[src/rtl/layer1_window_ctrl.sv]
// Sequencing controller for the layer-1 line buffer: paces the raster pixel
// stream and hands complete 3x3 windows to the MAC array, stalling on back-pressure.
module layer1_window_ctrl #(
    parameter int IMG_WIDTH  = 32,
    parameter int IMG_HEIGHT = 32,
    parameter int CNT_W      = 6
) (
    input  logic             clk,
    input  logic             rst,
    input  logic             start,
    input  logic             in_valid,
    output logic             in_ready,
    output logic             shift_en,
    output logic             win_valid,
    input  logic             win_ready,
    output logic [CNT_W-1:0] win_row,
    output logic [CNT_W-1:0] win_col,
    output logic             busy,
    output logic             frame_done
);

    typedef enum logic [1:0] {
        IDLE  = 2'd0,
        RUN   = 2'd1,
        DRAIN = 2'd2,
        DONE  = 2'd3
    } state_t;

    localparam logic [CNT_W-1:0] COL_LAST = CNT_W'(IMG_WIDTH - 1);
    localparam logic [CNT_W-1:0] ROW_LAST = CNT_W'(IMG_HEIGHT - 1);
    localparam logic [CNT_W-1:0] TWO      = CNT_W'(2);

    state_t           state_reg, state_next;
    logic [CNT_W-1:0] row_reg, row_next;
    logic [CNT_W-1:0] col_reg, col_next;
    logic [CNT_W-1:0] win_row_reg, win_row_next;
    logic [CNT_W-1:0] win_col_reg, win_col_next;
    logic             win_valid_reg, win_valid_next;

    logic stall;
    logic accept;
    logic consume;
    logic gen_window;

    // A pending, unconsumed window freezes the stream so the buffer never shifts under it.
    assign stall      = win_valid_reg & ~win_ready;
    assign in_ready   = (state_reg == RUN) & ~stall;
    assign accept     = in_valid & in_ready;
    assign shift_en   = accept;
    assign consume    = win_valid_reg & win_ready;
    assign gen_window = accept & (row_reg >= TWO) & (col_reg >= TWO);

    assign win_valid  = win_valid_reg;
    assign win_row    = win_row_reg;
    assign win_col    = win_col_reg;
    assign busy       = (state_reg != IDLE);
    assign frame_done = (state_reg == DONE);

    always_comb begin
        state_next     = state_reg;
        row_next       = row_reg;
        col_next       = col_reg;
        win_valid_next = win_valid_reg;
        win_row_next   = win_row_reg;
        win_col_next   = win_col_reg;

        case (state_reg)
            IDLE: begin
                row_next = '0;
                col_next = '0;
                if (start) begin
                    state_next = RUN;
                end
            end
            RUN: begin
                if (accept) begin
                    if (col_reg == COL_LAST) begin
                        col_next = '0;
                        if (row_reg == ROW_LAST) begin
                            row_next   = '0;
                            state_next = DRAIN;
                        end else begin
                            row_next = row_reg + 1'b1;
                        end
                    end else begin
                        col_next = col_reg + 1'b1;
                    end
                end
            end
            DRAIN: begin
                if (consume) begin
                    state_next = DONE;
                end
            end
            DONE: begin
                state_next = IDLE;
            end
            default: begin
                state_next = IDLE;
            end
        endcase

        // A new window on the consuming edge replaces the old one without a bubble.
        if (gen_window) begin
            win_valid_next = 1'b1;
            win_row_next   = row_reg - TWO;
            win_col_next   = col_reg - TWO;
        end else if (consume) begin
            win_valid_next = 1'b0;
        end
    end

    always_ff @(posedge clk or negedge rst) begin
        if (!rst) begin
            state_reg     <= IDLE;
            row_reg       <= '0;
            col_reg       <= '0;
            win_valid_reg <= 1'b0;
            win_row_reg   <= '0;
            win_col_reg   <= '0;
        end else begin
            state_reg     <= state_next;
            row_reg       <= row_next;
            col_reg       <= col_next;
            win_valid_reg <= win_valid_next;
            win_row_reg   <= win_row_next;
            win_col_reg   <= win_col_next;
        end
    end

endmodule

[config.mk]
export PLATFORM = asap7
export DESIGN_NAME = layer1_window_ctrl
export DESIGN_NICKNAME = d
export VERILOG_FILES = /design/src/rtl/layer1_window_ctrl.sv
export SDC_FILE = /design/constraint.sdc
export NUM_CORES = 1
export LEC_CHECK = 0
export BUFFER_PORTS_ARGS = -buffer_cell BUFx4_ASAP7_75t_R
export CORE_ASPECT_RATIO = 1.25
export CORE_MARGIN = 1
export CORE_UTILIZATION = 45
export CORNER = TC
export CTS_CLUSTER_SIZE = 24
export DETAILED_ROUTE_END_ITERATION = 10
export PLACE_DENSITY = 0.66
export SLEW_MARGIN = 15
export SYNTH_ARGS = -nofsm -noshare
export SYNTH_HDL_FRONTEND = slang
export SYNTH_SLANG_ARGS = --single-unit
[constraint.sdc]
# times in ps, capacitances in fF
create_clock -name clk -period 380 [get_ports clk]
set_clock_uncertainty 5 [all_clocks]
set_input_delay 38 -clock clk [delete_from_list [all_inputs] [get_ports clk]]
set_output_delay 38 -clock clk [all_outputs]
set_load 5 [all_outputs]
==> impl_metrics.py, run 1 <==
metrics = {
    "placed_design": {
        "port_buffers": 21,
        "place.detailed.hpwl_um": 301,
        "routabilityCongestion": 0.496,
    },
    "finish": {
        "area_added_between_synthesis_and_finish_pct": 20.0,
        "fraction_of_final_layout_cells_sized_beyond_drive_strength_1_pct": 31.1,
        "antenna-diode-count": 0,
        "final_nets": 212,
    },
    "detailed_routing": {
        "detail_route.wirelength_um": 406,
        "dr.first_iter.drc_count": 27,
        "ant_nets": 0,
        "detail_route.drc_violations": 0,
        "via_count": 1578,
        "drt_pre_antenna_iters": 2,
        "routed_wire_length_per_instance_um": 1.54,
        "viasPerCell": 5.98,
    },
    "floorplan": {
        "core_um2": 49.5,
        "num_rows": 29,
        "chipWidth_um": 8.34,
        "initial_core_util_pct": 45.8,
        "pin_count": 22,
        "fp.dieH_um": 9.93,
        "die-area_um2": 82.9,
    },
    "global_route": {
        "grt_max_degree": 28,
        "grt_pass1_wl_um": 661,
        "first_global_vias": 1456,
        "globalRoute.totalOverflow": 0,
        "grt_usage_pct": 6.23,
    },
    "min_path": {
        "worstHoldStart": "win_ready",
        "hold_class": "in -> reg",
        "worst_hold_path.num_cells": 3,
    },
    "cts": {
        "cts_inserted_buffers": 3,
        "cts_sinks": 27,
        "clockBufferDepth": 2,
        "cts-hold-fix-buffers": 2,
        "clock_tree.root_cell": "BUFx2_ASAP7_75t_R",
        "clock_tree_from_tritoncts": "done",
        "insertion_delay_ps": 54,
        "cts_max_level": 1,
        "postCtsSetupBuffers": 0,
        "postCtsResizedCells": 0,
        "clkTransAtPathRegs_ps": 51,
    },
    "synthesis": {
        "synth_top_area_cell": "DFFASRHQNx1_ASAP7_75t_R",
        "ys_seq_elements": 27,
        "ys_warn_count": 1,
        "ys_types": 30,
        "most_frequent_cells_after_synthesis": "DFFASRHQNx1_ASAP7_75t_R, INVx1_ASAP7_75t_R, OA21x2_ASAP7_75t_R, OR3x1_ASAP7_75t_R, AO21x1_ASAP7_75t_R",
        "postSynth.topFlopCell": "DFFASRHQNx1_ASAP7_75t_R",
        "mappedNetlistArea_um2": 22.6,
        "ys_seq_area_share_pct": 45.2,
        "synth_area_leaders": "DFFASRHQNx1_ASAP7_75t_R, OA21x2_ASAP7_75t_R, OR3x1_ASAP7_75t_R",
        "synth_top_area_share_pct": 45.2,
        "synthesis.area_per_instance_um2": 0.140,
        "synth_instances": 162,
        "synth_most_common_cell": "DFFASRHQNx1_ASAP7_75t_R",
        "synth-async-reset-ratio_pct": 100,
    },
    "critical_path": {
        "crit_chain": "INVx2 -> OR3x1 -> INVx1 -> BUFx4",
        "setup.worst_path.class": "reg -> out",
        "arrival_ps": 294,
        "rr_startpoint": "row_reg[2]",
        "cp_slowest_cell": "DFFASRHQNx1_ASAP7_75t_R",
        "timing.critical_path.slowest_cell_delay_ps": 99,
        "timing.critical_path.depth": 4,
        "crit_path_start": "state_reg[1]",
        "critical_path_required_ps": 337,
        "path_max_fanout": 9,
        "worstSetupEndpointType": "output pin",
        "worst-r2r-cell-count": 4,
        "cp_num_buf_inv": 3,
        "critical_path.top_delay_family": "flip-flops",
        "critical_path.startpoint_type": "flop",
    },
    "timing": {
        "achievable-frequency_ghz": 2.97,
        "worst_hold_slack_ps": 4.28,
        "final-max-slew-violation-count": 0,
        "setup_total_negative_slack_ps": 0,
        "post-route-period-util_pct": 88.6,
        "min_period_ps": 337,
        "setup_repair_after_global_routing_missed_its_margin": "false",
        "worst_pin_slew_ps": 118,
        "setup_viol": 0,
        "timing.max_slew.rel_slack_pct": 63.1,
        "timing.final.hold_violations": 0,
    },
    "power_and_ir_drop": {
        "total_leakage_power_nw": 20.7,
        "power_density_nw_per_um2": 9300,
        "peakVddDrop_mv": 2.94,
    },
    "job": {
        "max_cap_check_violation_count": 0,
    },
    "status": {
        "outcome": "finished clean",
    },
}
==> power breakdown <==
group          switching (mW)  total (mW)  internal, mW  leakage, nW
Sequential             0.0172      0.0918        0.0746         4.29
Combinational          0.0666       0.124        0.0573         16.1
Clock                  0.0274      0.0370       0.00960        0.307
==> final timing paths <==
path                                    to  slack (ps)
min in group asynchronous       win_col[1]          26
worst max-delay path              shift_en          43
worst max register to register  win_col[2]          60
max in group asynchronous       win_row[5]         313
worst min-delay path             win_valid           4
worst min register to register  win_row[5]          50
==> layout by cell type (no fill, tap or decap), drive strengths merged <==
cell       netlist  layout
BUF             12      29
OA211            1       1
INV             25      26
TIEHI            1      27
DFFASRHQN       27      27
AO221            1       1
NOR2             5       5
AND2             6       6
OR4              5       5
OAI22            2       2
AND5             1       1
NAND2            2       2
OR3             16      16
AO22             3       3
AND4             2       2
NOR3             1       1
AO21            13      13
OA21            16      16
XNOR2            6       6
OR5              3       3
AOI21            4       4
OAI21            5       5
AND3             5       5
==> cell type report <==
cell class	count	area [µm²]
Timing Repair Buffer	26	2.55
Clock buffer	3	0.219
Tie cell	27	1.18
Multi-Input combinational cell	97	10.1
Tap cell	58	1.69
Inverter	25	1.11
Sequential cell	27	10.2
Clock inverter	1	0.0875
Fill cell	273	22.3
==> through the flow <==
| step | util, % | setup WS, ps | area [µm²] | std cells | power, mW |
|---|---|---|---|---|---|
| final | 54.9 | 43.3 | 27.2 | 264 | 0.253 |
| after floorplan | - | 124 | 23.8 | 188 | 0.205 |
| after global placement | 54.0 | 75.6 | 26.7 | 258 | 0.216 |
| after global routing | 54.9 | 33.0 | 27.2 | 264 | 0.263 |
| after CTS | 54.9 | 44.1 | 27.2 | 264 | 0.253 |
| after detailed placement | 54.0 | 65.5 | 26.7 | 258 | 0.218 |
==> metal layers <==
metal,wire length [µm],track usage (%)
M2,157,14.0
M3,214,12.9
M4,21,1.28
M5,13,2.12
M6,0,0
M7,0,0
==> worst min-delay path, cell delays in order <==
cell                delay [ps]
BUFx4_ASAP7_75t_R           22
INVx1_ASAP7_75t_R            7
AO21x1_ASAP7_75t_R          19
==> kinds of logic (layout without fill, tap and decap cells) <==
kind of cell | after synthesis | in the layout | share of synthesized area [%]
AO/OA/AOI/OAI | 45 | 45 | 21.2
XOR/XNOR | 6 | 6 | 4.25
buffers and inverters | 37 | 55 | 9.98
flip-flops | 27 | 27 | 45.2
other | 1 | 27 | 0.193
AND/OR/NAND/NOR | 46 | 46 | 19.1
(Power assumes the default switching activity.)
==> run 2: changes to the inputs <==
--- a/config.mk
+++ b/config.mk
@@ -5,11 +5,13 @@
 export SDC_FILE = /design/constraint.sdc
 export NUM_CORES = 1
 export LEC_CHECK = 0
+export ABC_AREA = 1
 export BUFFER_PORTS_ARGS = -buffer_cell BUFx4_ASAP7_75t_R
 export CORE_ASPECT_RATIO = 1.25
 export CORE_MARGIN = 1
 export CORE_UTILIZATION = 45
 export CORNER = TC
+export CTS_CLUSTER_DIAMETER = 10
 export CTS_CLUSTER_SIZE = 24
 export DETAILED_ROUTE_END_ITERATION = 10
 export PLACE_DENSITY = 0.66
==> run 2 against run 1 <==
Against the previous run: wire length shrank 8.1%; clock-buffer cell count grew 1; area after synthesis grew 15%; global-route usage shrank 0.88 points; critical path type is now reg -> reg; critical endpoint is now win_row[3]; fmax grew 6.8%; final cell count grew 12%; sequential power grew 95%; largest power group unchanged; critical path depth grew 3; register-to-register slack gained 4 ps; utilization shrank 0.33 points; sequential share of layout area shrank 4.5 points; first-iteration DRC count shrank 19%.
==> impl_metrics.py, run 2 <==
metrics = {
    "detailed_routing": {
        "viasPerCell": 5.12,
        "dr.first_iter.drc_count": 22,
        "drt_pre_antenna_iters": 3,
        "detail_route.drc_violations": 0,
        "detail_route.wirelength_um": 373,
        "ant_nets": 0,
        "routed_wire_length_per_instance_um": 1.26,
        "via_count": 1509,
    },
    "placed_design": {
        "place.detailed.hpwl_um": 305,
        "port_buffers": 21,
        "routabilityCongestion": 0.516,
    },
    "timing": {
        "setup_viol": 0,
        "final-max-slew-violation-count": 0,
        "min_period_ps": 315,
        "timing.max_slew.rel_slack_pct": 68.1,
        "setup_total_negative_slack_ps": 0,
        "worst_hold_slack_ps": 11.0,
        "post-route-period-util_pct": 82.9,
        "setup_repair_after_global_routing_missed_its_margin": "false",
        "timing.final.hold_violations": 0,
        "worst_pin_slew_ps": 102,
        "achievable-frequency_ghz": 3.17,
    },
    "critical_path": {
        "critical_path_required_ps": 424,
        "arrival_ps": 359,
        "path_max_fanout": 13,
        "worst-r2r-cell-count": 7,
        "worstSetupEndpointType": "flop",
        "setup.worst_path.class": "reg -> reg",
        "critical_path.startpoint_type": "flop",
    },
    "floorplan": {
        "initial_core_util_pct": 46.2,
        "die-area_um2": 92.7,
        "fp.dieH_um": 10.5,
        "core_um2": 56.5,
        "chipWidth_um": 8.81,
        "num_rows": 31,
        "pin_count": 22,
    },
    "finish": {
        "layout.cells.most_common": "INVx1_ASAP7_75t_R",
        "layout_common_cells": "INVx1_ASAP7_75t_R, DFFASRHQNx1_ASAP7_75t_R, TIEHIx1_ASAP7_75t_R",
        "antenna-diode-count": 0,
        "number_of_fill_cells": 318,
        "area_added_between_synthesis_and_finish_pct": 18.1,
        "fraction_of_final_layout_cells_sized_beyond_drive_strength_1_pct": 27.0,
        "final_nets": 239,
    },
    "power_and_ir_drop": {
        "peakVddDrop_mv": 3.22,
        "total_leakage_power_nw": 20.2,
        "power_density_nw_per_um2": 17500,
    },
    "global_route": {
        "grt_max_degree": 20,
        "grt_usage_pct": 5.34,
        "globalRoute.totalOverflow": 0,
        "grt_pass1_wl_um": 637,
        "first_global_vias": 1486,
    },
    "cts": {
        "clockBufferDepth": 2,
        "clock_tree.root_cell": "BUFx2_ASAP7_75t_R",
        "insertion_delay_ps": 51,
        "cts_sinks": 27,
        "cts_inserted_buffers": 3,
        "postCtsResizedCells": 0,
        "cts-hold-fix-buffers": 3,
        "clock_tree_from_tritoncts": "done",
        "clkTransAtPathRegs_ps": 44,
        "cts_max_level": 1,
        "postCtsSetupBuffers": 0,
    },
    "synthesis": {
        "mappedNetlistArea_um2": 26.1,
        "synth_instances": 187,
        "synth_top_area_share_pct": 39.2,
        "synth_top_area_cell": "DFFASRHQNx1_ASAP7_75t_R",
        "synth_area_leaders": "DFFASRHQNx1_ASAP7_75t_R, OAI21x1_ASAP7_75t_R, AOI21x1_ASAP7_75t_R",
        "synth_most_common_cell": "INVx1_ASAP7_75t_R",
        "ys_seq_area_share_pct": 39.2,
        "ys_types": 28,
        "synthesis.area_per_instance_um2": 0.140,
        "ys_warn_count": 1,
        "postSynth.topFlopCell": "DFFASRHQNx1_ASAP7_75t_R",
        "synth-async-reset-ratio_pct": 100,
        "ys_seq_elements": 27,
        "most_frequent_cells_after_synthesis": "INVx1_ASAP7_75t_R, DFFASRHQNx1_ASAP7_75t_R, NOR2x1_ASAP7_75t_R",
    },
    "job": {
        "max_cap_check_violation_count": 0,
    },
    "status": {
        "outcome": "finished clean",
    },
    "min_path": {
        "hold_class": "in -> async",
    },
}
## run 2: per-layer routing
layer / up-vias / GRT usage, % / share of wire (%) / routed length, µm
M1: 644 / - / - / -
M7: - / 0 / 0 / 0
M2: 810 / 10.9 / 37 / 138
M4: 11 / 1.70 / 6.7 / 25
M6: 0 / 0 / 0 / 0
M5: 0 / 1.70 / 2.4 / 9
M3: 44 / 11.6 / 53 / 199
## run 2: report_power, final
| group | leakage, nW | switching (mW) | internal (mW) |
|---|---|---|---|
| Sequential | 4.88 | 0.0412 | 0.138 |
| Clock | 0.273 | 0.0246 | 0.0108 |
| Combinational | 15.0 | 0.188 | 0.138 |
## run 2: final timing paths
path,startpoint,slack (ps),endpoint
setup / recovery,state_reg[1],65,win_row[3]
hold / removal,rst,11,col_reg[1]
setup reg to reg,state_reg[1],65,win_row[3]
hold reg to reg,win_row[5],50,win_row[5]
max in group asynchronous,rst,299,win_row[5]
min in group clk,win_ready,12,state_reg[1]
## run 2: per-stage QoR
| stage | utilization, % | instance area, µm² | total power, mW | cells | worst slack (ps) |
|---|---|---|---|---|---|
| 2_1_floorplan | - | 27.3 | 0.464 | 213 | 104 |
| 3_3_place_gp | 53.7 | 30.3 | 0.510 | 288 | 75.5 |
| 3_5_place_dp | 53.7 | 30.3 | 0.512 | 288 | 70.3 |
| 4_1_cts | 54.6 | 30.9 | 0.546 | 295 | 64.8 |
| 5_1_grt | 54.6 | 30.9 | 0.563 | 295 | 52.7 |
| 6_report | 54.6 | 30.9 | 0.540 | 295 | 64.8 |
## run 2: critical path: stages, from the launching register on
cell                     delay, ps
DFFASRHQNx1_ASAP7_75t_R         98
NAND2x2_ASAP7_75t_R             46
NOR2x2_ASAP7_75t_R              18
AND2x4_ASAP7_75t_R              23
NAND2x2_ASAP7_75t_R             44
INVx3_ASAP7_75t_R               37
AOI21x1_ASAP7_75t_R             25
NOR2x2_ASAP7_75t_R              12
## run 2: final cells by class
class	count	area (µm²)	area share (%)
Clock buffer	4	0.292	0.945
Inverter	34	1.57	5.10
Multi-Input combinational cell	116	13.3	43.1
Sequential cell	27	10.2	33.2
Tap cell	62	1.81	5.86
Tie cell	27	1.18	3.83
Timing Repair Buffer	25	2.45	7.94
## run 2: logic make-up after synthesis
family | Yosys count | share of synthesized area, %
and+or+nand+nor | 68 | 29.3
buffers and inverters | 43 | 9.66
AOI/OAI and AO/OA | 41 | 17.4
DFF | 27 | 39.2
xor gates and xnor gates | 7 | 4.30
other | 1 | 0.168
==> run 3: changes to the inputs <==
==> constraint.sdc (replaced) <==
# times in ps, capacitances in fF
create_clock -name clk -period 295 [get_ports clk]
set_clock_uncertainty 5 [all_clocks]
set_input_delay 29.5 -clock clk [delete_from_list [all_inputs] [get_ports clk]]
set_output_delay 29.5 -clock clk [all_outputs]
set_load 5 [all_outputs]
==> run 3 against run 2 <==
Against the previous run: register-to-register slack worse by 39 ps; critical endpoint is now shift_en; global-route usage up 0.49 points; sequential share of layout area down 0.87 points; first-iteration DRC count up 4.5%; largest cell class unchanged; die area unchanged; sequential cell count unchanged; clock-buffer cell count unchanged.
==> impl_metrics.py, run 3 (synthesis gave the netlist of run 2 again) <==
metrics = {
    "placed_design": {
        "post-place-cells": 297,
        "place.detailed.hpwl_um": 327,
        "routabilityCongestion": 0.508,
        "port_buffers": 21,
    },
    "global_route": {
        "grt_pass1_wl_um": 700,
        "grt_usage_pct": 5.84,
        "globalRoute.totalOverflow": 0,
        "grt_max_degree": 28,
        "first_global_vias": 1588,
    },
    "timing": {
        "final-max-slew-violation-count": 0,
        "worst_pin_slew_ps": 121,
        "setup_total_negative_slack_ps": 0,
        "timing.max_slew.rel_slack_pct": 62.2,
        "worst_hold_slack_ps": 0.905,
        "setup_viol": 0,
        "min_period_ps": 273,
        "timing.final.hold_violations": 0,
        "setup_repair_after_global_routing_missed_its_margin": "false",
        "post-route-period-util_pct": 92.7,
        "achievable-frequency_ghz": 3.66,
    },
    "power_and_ir_drop": {
        "switching_part_of_the_total_pct": 46.5,
        "pwr-share-comb_pct": 64.3,
        "power_density_nw_per_um2": 22800,
        "pwr-share-clk_pct": 6.4,
        "p_int_mw": 0.387,
        "total_leakage_power_nw": 21.6,
        "peakVddDrop_mv": 3.37,
        "switchingPower_mw": 0.336,
        "seq_power_share_pct": 29.3,
    },
    "floorplan": {
        "pin_count": 22,
        "die-area_um2": 92.7,
        "fp.dieH_um": 10.5,
        "num_rows": 31,
        "core_um2": 56.5,
        "initial_core_util_pct": 46.2,
        "chipWidth_um": 8.81,
    },
    "finish": {
        "area_added_between_synthesis_and_finish_pct": 21.3,
        "layout_common_cells": "INVx1_ASAP7_75t_R, DFFASRHQNx1_ASAP7_75t_R, TIEHIx1_ASAP7_75t_R",
        "final_nets": 247,
        "antenna-diode-count": 0,
        "fin_cells": 303,
        "fraction_of_final_layout_cells_sized_beyond_drive_strength_1_pct": 29.5,
        "layout.cells.most_common": "INVx1_ASAP7_75t_R",
    },
    "cts": {
        "clock_tree.root_cell": "BUFx2_ASAP7_75t_R",
        "cts_max_level": 1,
        "clkTransAtPathRegs_ps": 46,
        "postCtsSetupBuffers": 0,
        "clockBufferDepth": 2,
        "clock_tree_from_tritoncts": "done",
        "cts_sinks": 27,
        "insertion_delay_ps": 51,
        "cts_inserted_buffers": 3,
    },
    "detailed_routing": {
        "detail_route.wirelength_um": 403,
        "detail_route.drc_violations": 0,
        "wl_m4_um": 28,
        "viasPerCell": 5.35,
        "drt_pre_antenna_iters": 2,
        "routed_wire_length_per_instance_um": 1.33,
        "ant_nets": 0,
        "m3_wire_length_um": 218,
        "via_count": 1620,
        "wirelength_m2_um": 149,
        "dr.first_iter.drc_count": 23,
    },
    "min_path": {
        "hold_class": "in -> reg",
    },
    "critical_path": {
        "path_max_fanout": 7,
        "critical_path_required_ps": 261,
        "worstSetupEndpointType": "output pin",
        "critical_path.startpoint_type": "flop",
        "setup.worst_path.class": "reg -> out",
        "arrival_ps": 239,
    },
    "job": {
        "max_cap_check_violation_count": 0,
    },
    "status": {
        "outcome": "finished clean",
    },
}
run 3: metrics by stage:
| stage | area, µm² | power (mW) | util, % | worst slack, ps |
|---|---|---|---|---|
| floorplan | 27.3 | 0.598 | - | 19.2 |
| global placement | 31.2 | 0.680 | 55.3 | 30.7 |
| detailed placement | 31.2 | 0.685 | 55.3 | 27.2 |
| CTS | 31.7 | 0.729 | 56.1 | 22.1 |
| global route | 31.7 | 0.753 | 56.1 | 14.2 |
| finish | 31.7 | 0.723 | 56.1 | 21.6 |
run 3: power by group through the flow:
stage | Combinational (mW) | Clock, mW | Sequential [mW]
floorplan | 0.389 | 0 | 0.209
global placement | 0.464 | 0 | 0.216
detailed placement | 0.467 | 0 | 0.217
CTS | 0.469 | 0.0473 | 0.213
global route | 0.489 | 0.0491 | 0.215
finish | 0.465 | 0.0462 | 0.212
run 3: repair_timing:
item | 4_1_cts | 5_1_grt
hold buffers | 2 | 0
endpoints found under the hold margin | 27 | 0
resized for setup | 0 | 0
run 3: critical path: stages (launching register included):
cell	delay, ps
DFFASRHQNx1_ASAP7_75t_R	74
INVx3_ASAP7_75t_R	14
NAND2x2_ASAP7_75t_R	26
NOR2x2_ASAP7_75t_R	17
AND2x4_ASAP7_75t_R	23
BUFx4_ASAP7_75t_R	31
run 3: per-layer routing:
metal | track usage [%] | vias up | part of all wire (%)
M6 | 0 | 0 | 0
M7 | 0 | - | 0
M3 | 12.6 | 44 | 54
M1 | - | 660 | -
M5 | 1.38 | 0 | 1.7
M2 | 12.3 | 903 | 37
M4 | 1.93 | 13 | 6.9
run 3: final cells by class:
type	instances	area, µm²
tie	27	1.18
tap	62	1.81
sequential	27	10.2
inverter	34	1.57
clock buffer	4	0.292
multi-input combinational	116	13.3
fill	328	24.8
timing repair buffer	33	3.28
run 3: path summary, 6_finish.rpt:
kind,startpoint,end,slack [ps],cells after the start
hold reg to reg,win_row[5],win_row[5],49,1
min in group asynchronous,rst,state_reg[1],22,3
setup / recovery,state_reg[0],shift_en,22,5
hold / removal,win_ready,state_reg[1],0.9,4
setup reg to reg,state_reg[0],win_col[0],25,8
max in group asynchronous,rst,win_row[3],234,3
